[src/rtl/call_scheduler_if.sv]
// Call scheduler bus: buttons, elevator status in,
// target floor, pending calls and direction out.
interface call_scheduler_if;
   logic       A_e;
   logic       B_e;
   logic       C_e;
   logic [1:0] EA;
   logic       door;
   logic       alarm;
   logic       B1;
   logic       B0;
   logic [2:0] pending;
   logic [1:0] dir;

   modport master (
      output A_e, B_e, C_e, EA, door, alarm,
      input  B1, B0, pending, dir
   );

   modport slave (
      input  A_e, B_e, C_e, EA, door, alarm,
      output B1, B0, pending, dir
   );
endinterface

[src/rtl/call_scheduler.sv]
// Elevator call scheduler: synchronised call capture,
// IDLE/UP/DOWN direction FSM and nearest-floor target.
module call_scheduler (
   input logic             clk,
   input logic             reset,
   call_scheduler_if.slave bus
);

   typedef enum logic [1:0] {
      IDLE = 2'b00,
      UP   = 2'b01,
      DOWN = 2'b10
   } dir_t;

   logic [2:0] btn;
   logic [2:0] s1;
   logic [2:0] s2;
   logic [2:0] hist;
   logic [2:0] evt;
   logic [2:0] pend;
   logic [2:0] here;
   logic [2:0] clr;
   logic [2:0] avail;
   logic       above;
   logic       below;
   logic       hold;
   dir_t       dir;
   dir_t       dir_nxt;
   logic [1:0] tgt;
   logic [1:0] tgt_nxt;

   assign btn = {bus.C_e, bus.B_e, bus.A_e};
   assign evt = s2 & ~hist;

   // Two-flop synchroniser plus history flop per button
   always_ff @(posedge clk or negedge reset) begin
      if (!reset) begin
         s1   <= 3'b000;
         s2   <= 3'b000;
         hist <= 3'b000;
      end else begin
         s1   <= btn;
         s2   <= s1;
         hist <= s2;
      end
   end

   // One-hot of the current floor, empty when EA is invalid
   always_comb begin
      here = 3'b000;
      unique case (bus.EA)
         2'b00:   here = 3'b001;
         2'b01:   here = 3'b010;
         2'b10:   here = 3'b100;
         default: here = 3'b000;
      endcase
   end

   assign clr   = bus.door ? here : 3'b000;
   assign avail = pend & ~here;
   assign hold  = bus.alarm | (bus.EA == 2'b11);

   assign above = (bus.EA == 2'b00) ? |avail[2:1] :
                  (bus.EA == 2'b01) ? avail[2] :
                  1'b0;
   assign below = (bus.EA == 2'b10) ? |avail[1:0] :
                  (bus.EA == 2'b01) ? avail[0] :
                  1'b0;

   // Pending calls: set on call event, clear on service;
   // clear wins when both land in the same cycle
   always_ff @(posedge clk or negedge reset) begin
      if (!reset) begin
         pend <= 3'b000;
      end else begin
         pend <= (pend | evt) & ~clr;
      end
   end

   // Direction state register
   always_ff @(posedge clk or negedge reset) begin
      if (!reset) begin
         dir <= IDLE;
      end else begin
         dir <= dir_nxt;
      end
   end

   // Next direction: keep heading while calls remain ahead
   always_comb begin
      dir_nxt = dir;
      if (!hold) begin
         unique case (dir)
            DOWN: begin
               if (below)      dir_nxt = DOWN;
               else if (above) dir_nxt = UP;
               else            dir_nxt = IDLE;
            end
            default: begin
               if (above)      dir_nxt = UP;
               else if (below) dir_nxt = DOWN;
               else            dir_nxt = IDLE;
            end
         endcase
      end
   end

   // Next target: nearest pending floor in the new direction
   always_comb begin
      tgt_nxt = tgt;
      if (!hold) begin
         unique case (dir_nxt)
            UP: begin
               if (bus.EA == 2'b00 && avail[1])
                  tgt_nxt = 2'b01;
               else
                  tgt_nxt = 2'b10;
            end
            DOWN: begin
               if (bus.EA == 2'b10 && avail[1])
                  tgt_nxt = 2'b01;
               else
                  tgt_nxt = 2'b00;
            end
            default: tgt_nxt = bus.EA;
         endcase
      end
   end

   // Target register
   always_ff @(posedge clk or negedge reset) begin
      if (!reset) begin
         tgt <= 2'b00;
      end else begin
         tgt <= tgt_nxt;
      end
   end

   assign bus.pending = pend;
   assign bus.dir     = dir;
   assign bus.B1      = tgt[1];
   assign bus.B0      = tgt[0];

endmodule

[src/flat_wrapper.sv]
// flat-port wrapper written by rule: the top's interface ports become plain ports
module call_scheduler_flat 
  (clk, reset, bus_A_e, bus_B_e, bus_C_e, bus_EA, bus_door, bus_alarm, bus_B1, bus_B0, bus_pending, bus_dir);
  call_scheduler_if bus_i ();
  input logic clk;
  input logic reset;
  input wire logic [$bits(bus_i.A_e)-1:0] bus_A_e;
  input wire logic [$bits(bus_i.B_e)-1:0] bus_B_e;
  input wire logic [$bits(bus_i.C_e)-1:0] bus_C_e;
  input wire logic [$bits(bus_i.EA)-1:0] bus_EA;
  input wire logic [$bits(bus_i.door)-1:0] bus_door;
  input wire logic [$bits(bus_i.alarm)-1:0] bus_alarm;
  output wire logic [$bits(bus_i.B1)-1:0] bus_B1;
  output wire logic [$bits(bus_i.B0)-1:0] bus_B0;
  output wire logic [$bits(bus_i.pending)-1:0] bus_pending;
  output wire logic [$bits(bus_i.dir)-1:0] bus_dir;
  assign bus_i.A_e = bus_A_e;
  assign bus_i.B_e = bus_B_e;
  assign bus_i.C_e = bus_C_e;
  assign bus_i.EA = bus_EA;
  assign bus_i.door = bus_door;
  assign bus_i.alarm = bus_alarm;
  assign bus_B1 = bus_i.B1;
  assign bus_B0 = bus_i.B0;
  assign bus_pending = bus_i.pending;
  assign bus_dir = bus_i.dir;
  call_scheduler u_core (.clk(clk), .reset(reset), .bus(bus_i));
endmodule
[config.mk]
export PLATFORM = ihp-sg13g2
export DESIGN_NAME = call_scheduler_flat
export DESIGN_NICKNAME = d
export VERILOG_FILES = /design/src/rtl/call_scheduler_if.sv /design/src/rtl/call_scheduler.sv /design/src/flat_wrapper.sv
export SDC_FILE = /design/constraint.sdc
export NUM_CORES = 1
export LEC_CHECK = 0
export BUFFER_PORTS_ARGS = -buffer_cell sg13g2_buf_2
export CAP_MARGIN = 20
export CORE_UTILIZATION = 29
export CTS_BUF_LIST = sg13g2_buf_4 sg13g2_buf_8
export DETAILED_ROUTE_END_ITERATION = 10
export PLACE_DENSITY = 0.47
export SKIP_CTS_REPAIR_TIMING = 1
export SLEW_MARGIN = 20
export SYNTH_ARGS = -nofsm -noshare
export SYNTH_HDL_FRONTEND = slang
export SYNTH_SLANG_ARGS = --single-unit
[constraint.sdc]
create_clock -name clk -period 2.7 [get_ports clk]
set_clock_uncertainty 0.15 [all_clocks]
set_input_delay 0.135 -clock clk [delete_from_list [all_inputs] [get_ports clk]]
set_output_delay 0.135 -clock clk [all_outputs]
set_load 0.05 [all_outputs]
[ihp-sg13g2_excerpts/config.mk]
# From ihp-sg13g2/config.mk (excerpt)
# The design's config.mk overrides what is set with ?=.
export DONT_USE_CELLS += \
sg13g2_lgcp_1 \
sg13g2_sighold \
sg13g2_slgcp_1 \
sg13g2_dfrbp_2
export MIN_ROUTING_LAYER    ?= Metal2
export MAX_ROUTING_LAYER    ?= Metal5
[ihp-sg13g2_excerpts/tech.lef]
# From ihp-sg13g2/lef/sg13g2_tech.lef (excerpt)
LAYER Metal1
  TYPE ROUTING ;
  DIRECTION HORIZONTAL ;
  PITCH 0.42 ;
  WIDTH 0.16 ;
END Metal1
LAYER Metal2
  TYPE ROUTING ;
  DIRECTION VERTICAL ;
  PITCH 0.48 ;
  WIDTH 0.20 ;
END Metal2
LAYER Metal3
  TYPE ROUTING ;
  DIRECTION HORIZONTAL ;
  PITCH 0.42 ;
  WIDTH 0.20 ;
END Metal3
LAYER Metal4
  TYPE ROUTING ;
  DIRECTION VERTICAL ;
  PITCH 0.48 ;
  WIDTH 0.20 ;
END Metal4
LAYER Metal5
  TYPE ROUTING ;
  DIRECTION HORIZONTAL ;
  PITCH 0.42 ;
  WIDTH 0.20 ;
END Metal5
# From ihp-sg13g2/lef/sg13g2_stdcell.lef (excerpt)
SITE CoreSite
  CLASS CORE ;
  SIZE 0.48 BY 3.78 ;
END CoreSite
[ihp-sg13g2_excerpts/setRC.tcl]
# From ihp-sg13g2/setRC.tcl (excerpt)
# Resistance in kohm and capacitance in pF, per um of wire. Final timing uses extracted values instead.
set_layer_rc -layer Metal2 -resistance 2.53519E-03 -capacitance 1.69121E-04
set_layer_rc -layer Metal3 -resistance 1.54329E-03 -capacitance 1.82832E-04
set_layer_rc -layer Metal4 -resistance 6.31424E-04 -capacitance 1.66454E-04
set_layer_rc -layer Metal5 -resistance 6.84051E-04 -capacitance 8.57431E-05
set_wire_rc -signal -resistance 2.07259E-03 -capacitance 1.73072E-04
set_wire_rc -clock -resistance 2.48603E-03 -capacitance 1.44812E-04
[ihp-sg13g2_excerpts/cells.lib]
/* Parts of the Liberty data used for synthesis and timing (excerpt, values as in the source).
   Cells: for some kinds of gate, the type with the most total area after synthesis. It also covers
   part of the worst setup path after layout. Some of that path's arcs have their delay table, with
   only the index points near the path's slews and loads. Everything else is left out. */
/* ihp-sg13g2/lib/sg13g2_stdcell_typ_1p20V_25C.lib */
library (sg13g2_stdcell_typ_1p20V_25C) {
  delay_model : table_lookup;
  capacitive_load_unit (1,pf);
  leakage_power_unit : "1pW";
  time_unit : "1ns";
  voltage_unit : "1V";
  nom_temperature : 25;
  nom_voltage : 1.2;
  operating_conditions (sg13g2_stdcell_typ_1p20V_25C) {
    process : 1;
    temperature : 25;
    voltage : 1.2;
  }
  lu_table_template (TIMING_DELAY_7x7ds1) {
    variable_1 : input_net_transition;
    variable_2 : total_output_net_capacitance;
  }
  cell (sg13g2_a21oi_1) {
    area : 9.072;
    cell_leakage_power : 114.477;
    pin (Y) {
      direction : "output";
      function : "!((A1*A2)+B1)";
    }
    pin (A1) {
      direction : "input";
      capacitance : 0.00301392;
    }
    pin (A2) {
      direction : "input";
      capacitance : 0.00304949;
    }
    pin (B1) {
      direction : "input";
      capacitance : 0.00287829;
    }
  }
  cell (sg13g2_dfrbpq_1) {
    area : 48.9888;
    cell_leakage_power : 510.516;
    pin (Q) {
      direction : "output";
      function : "IQ";
      timing () {
        related_pin : "CLK";
        timing_sense : non_unate;
        timing_type : rising_edge;
        cell_fall (TIMING_DELAY_7x7ds1) {
          index_1 ("0.0186, 0.0966, 0.174");
          index_2 ("0.0234, 0.039");
          values ( \
            "0.209118, 0.243731", \
            "0.246853, 0.281603", \
            "0.272107, 0.306819" \
          );
        }
      }
    }
    pin (CLK) {
      direction : "input";
      capacitance : 0.00276968;
    }
    pin (D) {
      direction : "input";
      capacitance : 0.00141962;
    }
    pin (RESET_B) {
      direction : "input";
      capacitance : 0.00508666;
    }
    ff (IQ,IQN) {
      clear : "RESET_B'";
      clocked_on : "CLK";
      next_state : "D";
    }
  }
  cell (sg13g2_inv_1) {
    area : 5.4432;
    cell_leakage_power : 63.0032;
    pin (Y) {
      direction : "output";
      function : "!(A)";
    }
    pin (A) {
      direction : "input";
      capacitance : 0.00286745;
    }
  }
  cell (sg13g2_nor2_1) {
    area : 7.2576;
    pin (Y) {
      direction : "output";
      function : "!(A+B)";
      timing () {
        related_pin : "B";
        timing_sense : negative_unate;
        timing_type : combinational;
        cell_fall (TIMING_DELAY_7x7ds1) {
          index_1 ("0.0966, 0.174");
          index_2 ("0.001, 0.0234, 0.039");
          values ( \
            "0.0431965, 0.119781, 0.157191", \
            "0.0545436, 0.154157, 0.198188" \
          );
        }
      }
    }
    pin (A) {
      direction : "input";
      capacitance : 0.00304068;
    }
    pin (B) {
      direction : "input";
      capacitance : 0.00291906;
    }
  }
  cell (sg13g2_nor2b_1) {
    area : 9.072;
    cell_leakage_power : 130.258;
    pin (Y) {
      direction : "output";
      function : "!(A+!B_N)";
    }
    pin (A) {
      direction : "input";
      capacitance : 0.00292348;
    }
    pin (B_N) {
      direction : "input";
      capacitance : 0.00226593;
    }
  }
  cell (sg13g2_o21ai_1) {
    area : 9.072;
    cell_leakage_power : 126.64;
    pin (Y) {
      direction : "output";
      function : "!((A1+A2)*B1)";
      timing () {
        related_pin : "A1";
        timing_sense : negative_unate;
        timing_type : combinational;
        cell_rise (TIMING_DELAY_7x7ds1) {
          index_1 ("0.0186, 0.0966, 0.174");
          index_2 ("0.001, 0.0234");
          values ( \
            "0.0668415, 0.223627", \
            "0.0953483, 0.256032", \
            "0.113884, 0.283765" \
          );
        }
      }
      timing () {
        related_pin : "A2";
        timing_sense : negative_unate;
        timing_type : combinational;
        cell_rise (TIMING_DELAY_7x7ds1) {
          index_1 ("0.0966, 0.174, 0.3294");
          index_2 ("0.001, 0.0234");
          values ( \
            "0.0878974, 0.251992", \
            "0.108542, 0.286795", \
            "0.138326, 0.351492" \
          );
        }
      }
    }
    pin (A1) {
      direction : "input";
      capacitance : 0.00337155;
    }
    pin (A2) {
      direction : "input";
      capacitance : 0.0033406;
    }
    pin (B1) {
      direction : "input";
      capacitance : 0.00320963;
    }
  }
}
## Use of the excerpt's cells after synthesis

Instances and area:

| cell type | number | total area (um2) |
|---|---|---|
| dfrbpq_1 | 16 | 783.8 |
| a21oi_1 | 9 | 81.6 |
| o21ai_1 | 6 | 54.4 |
| nor2b_1 | 5 | 45.4 |
| inv_1 | 6 | 32.7 |
| nor2_1 | 3 | 21.8 |
| types not in the excerpt (12) | 14 | 166.9 |
| total | 59 | 1,186.6 |

## Slew, load and delay along the final worst setup path

Loads are pin plus wire capacitance. Wire resistance can move a delay away from a plain table lookup.

- Path type: reg2reg
- Launch clock arrival: 0.1794 ns

Arc by arc:

| cell type | timing arc | edges | wire delay to the input (ns) | input transition (ns) | output load (pF) | arc delay (ns) | arrival at the output (ns) |
|---|---|---|---|---|---|---|---|
| dfrbpq_1 | CLK -> Q | rise -> fall | 0.0000 | 0.0359 | 0.0302 | 0.2324 | 0.4118 |
| o21ai_1 | A2 -> Y | fall -> rise | 0.0002 | 0.0980 | 0.0073 | 0.1347 | 0.5467 |
| nor2_1 | B -> Y | rise -> fall | 0.0000 | 0.1130 | 0.0040 | 0.0564 | 0.6031 |
| o21ai_1 | A1 -> Y | fall -> rise | 0.0000 | 0.0367 | 0.0042 | 0.0962 | 0.6994 |
| o21ai_1 | B1 -> Y | rise -> fall | 0.0000 | 0.0793 | 0.0087 | 0.0842 | 0.7836 |
| o21ai_1 | A1 -> Y | fall -> rise | 0.0001 | 0.0710 | 0.0032 | 0.1015 | 0.8852 |

- Arrival: 0.8852 ns
- Data required time: 2.5995 ns
- Setup slack: 1.7143 ns

==> results.txt <==
Number of different library cells in the post-synthesis netlist = 18
Final min period = 986 ps
Global routing usage summed across all routing layers = 3.08%
Global-route wire length before repair = 2960 um
Endpoints failing setup = 0
Fill cell instance count of the final layout = 251
Power consumption = 554 uW
Startpoint of the tightest hold check path = bus_EA[1]
Clock tree from TritonCTS = built
Tapcell Cnt = 0
DP HPWL = 1440 um
Worst Setup Start Kind = register
Fraction of the core area covered by cells at the end of the flow = 38.5%
Start of the worst register-to-register path = u_core.bus.pending[0]$_DFF_PN0_
Number of pins exceeding their max-slew limit in the final report = 0
Area of the multi-input gates = 347 sq um
Sum of negative setup slack = 0 ps
Slew at the pin closest to its max-slew limit = 222 ps
Worst path most repeated cell = sg13g2_o21ai_1
Share of total power in the clock network = 21.4%
Number of synthesized register bits = 16
Portion of total power attributed to sequential cells = 63.9%
Routed vias/inst = 5.74
Post-route DRC violation count = 0
Antenna viol nets, final = 0
Maximum buffer depth of the clock tree = 2
Area added between synthesis and finish = 24.3%
Category of cells accounting for the largest share of critical-path delay = compound AO/OA/AOI/OAI gates
Post-Layout Inst Area = 1480 sq um
Syn_area_per_cell = 20.1 sq um
Clock latency on the worst-skew pair = 180 ps
Hold violation count in the final report = 0
Cell count after placement = 76
Number of buffers added on ports = 15
Number of nets in the synthesized netlist = 68
Cell with the largest stage delay on the worst path = sg13g2_dfrbpq_1
Sequential-to-total area share from yosys stat = 66.1%
Max H-tree Level = 2
Clock transition at the registers of the reported paths = 40 ps
Switching share of power = 20.8%
Die Ht = 99.0 um
Layout Nets = 97
Library cell with the largest summed area after synthesis = sg13g2_dfrbpq_1
Core box area = 3830 sq um
Cell Int Power = 439 uW
Data required time of the critical path = 2600 ps
RSZ-0062 raised after global routing = no
Initial core utilization = 31.0%
Top-level port count = 16
Via total after detailed routing = 494
DIE WIDTH = 99.0 um
Total clock buffers created by CTS = 5
Type of the tightest min-delay check = in2reg
Share of cells above drive strength 1 = 26.7%
Number of DRC markers in iteration 0 = 23
RD Place Congestion = 0.460
Slew HR = 91.1%
Startpoint of the most critical setup path = u_core.bus.pending[0]$_DFF_PN0_
Number of search-and-repair iterations in the first detailed-routing pass = 4
Area share of the largest cell type after synthesis = 66.1%
Global route total overflow = 0
Areal power density over the cells = 376 nW/um^2
Full die area = 9790 sq um
Status = finished, final reports clean
Number of buffers and inverters on the critical path = 0
Combinational share of power = 14.7%
Total cell area at the placement stage = 1320 sq um
Reg area = 784 sq um
Fmax = 1.01 GHz
Antenna violations before repair = 0
Average wire per cell in the routed design = 21.4 um
Post-synthesis instance area = 1190 sq um
Crit Path Category = reg2reg
Biggest fanout along the worst timing path = 7
Wire length after detailed routing = 1840 um
Clock root buffer = sg13g2_buf_4
Critical path endpoint category = register
Cell leakage power = 0.153 uW
Most common flop cell mapped by yosys = sg13g2_dfrbpq_1
Yosys warning total = 1
Data arrival, critical path = 890 ps
CP Cell Sequence = o21ai_1 > nor2_1 > o21ai_1 > o21ai_1 > o21ai_1
Cell types with the largest area share after synthesis = sg13g2_dfrbpq_1, sg13g2_a21oi_1, sg13g2_o21ai_1, sg13g2_nor2b_1, sg13g2_inv_1
Number of placement rows = 16
Period utilisation layout = 36.5%
Sw power = 115 uW
Number of global-route vias before repair = 474
Sink count of the clock tree = 16
Non-filler instance count after layout = 86
CP peak stage delay = 230 ps
Synthesized netlist cell count = 59
Max-capacitance violation count = 0
Max-fanout violation count = 0
Largest net degree at the start of global routing = 9
VDD IR max = 0.00115 V
Number of inserted diodes = 0
## area by class of cell
type / instances / share of cell area [%]
multi-input combinational: 36 / 23.5
inverter: 6 / 2.21
sequential: 16 / 53.1
clock buffer: 5 / 4.92
timing repair buffer: 23 / 16.2
## kinds of logic (layout without fill, tap and decap cells)
logic type	after synthesis	in the layout	synth area share, %
compound gates	18	18	14.7
simple gates	18	18	14.5
flops	16	16	66.1
buf+inv	7	34	4.74
## synth_stat cells, types with 2 or more instances
library cell     count
sg13g2_nor2_1        3
sg13g2_dfrbpq_1     16
sg13g2_nand3_1       2
sg13g2_a21oi_1       9
sg13g2_inv_1         6
sg13g2_o21ai_1       6
sg13g2_nor2b_1       5
sg13g2_nand4_1       2
## stage by stage
stage               hold slack (ps)  worst slack, ps
detailed placement             34.2             1570
floorplan                      17.2             1670
CTS                            -115             1720
global route                   29.0             1630
global placement               34.4             1600
finish                         18.4             1710
## final timing paths
check,endpoint,slack [ps],cells after the start
max in group asynchronous,u_core.s2[1]$_DFF_PN0_,1780,3
max reg2reg,u_core.tgt[0]$_DFFE_PN0N_,1710,5
min in group asynchronous,u_core.s1[2]$_DFF_PN0_,340,2
max,u_core.tgt[0]$_DFFE_PN0N_,1710,5
min reg2reg,u_core.s2[2]$_DFF_PN0_,40,0
min,u_core.bus.pending[2]$_DFF_PN0_,20,2
## flip-flops by register name, summed over array words and instances, names as in the netlist
name and cells:
u_core.hist 3, u_core.s1 3, u_core.tgt 2, u_core.bus.dir 2, u_core.bus.pending 3, u_core.s2 3
## worst reg2reg max path: stages (launching register included)
cell	delay, ps
sg13g2_dfrbpq_1	230
sg13g2_o21ai_1	130
sg13g2_nor2_1	60
sg13g2_o21ai_1	100
sg13g2_o21ai_1	80
sg13g2_o21ai_1	100
## power by group through the flow
| stage | Combinational, uW | Clock (uW) | Sequential (uW) |
|---|---|---|---|
| 3_5_place_dp | 78.2 | 0 | 358 |
| 6_report | 81.7 | 118 | 354 |
| 2_1_floorplan | 24.1 | 0 | 383 |
| 3_3_place_gp | 78.6 | 0 | 358 |
| 5_1_grt | 88.2 | 132 | 357 |
| 4_1_cts | 78.4 | 122 | 355 |
## cells in the final DEF, fill, tap and decap left out, drive strengths merged
cell type,n
a22oi,1
and2,1
o21ai,6
dlygate4sd3,5
nor2b,5
nand2b,1
nand3,2
nor3,1
dfrbpq,16
nor2,3
a21oi,10
nand3b,1
buf,23
nand2,1
a21o,1
inv,6
nand4,2
or2,1
## per-layer routing
metal,GRT usage (%),vias up,wire length [um]
Metal1,-,270,-
Metal2,7.55,209,873
Metal5,0,-,0
Metal3,5.06,15,920
Metal4,0,0,45
Note: power is estimated with default switching activity, not from simulation.
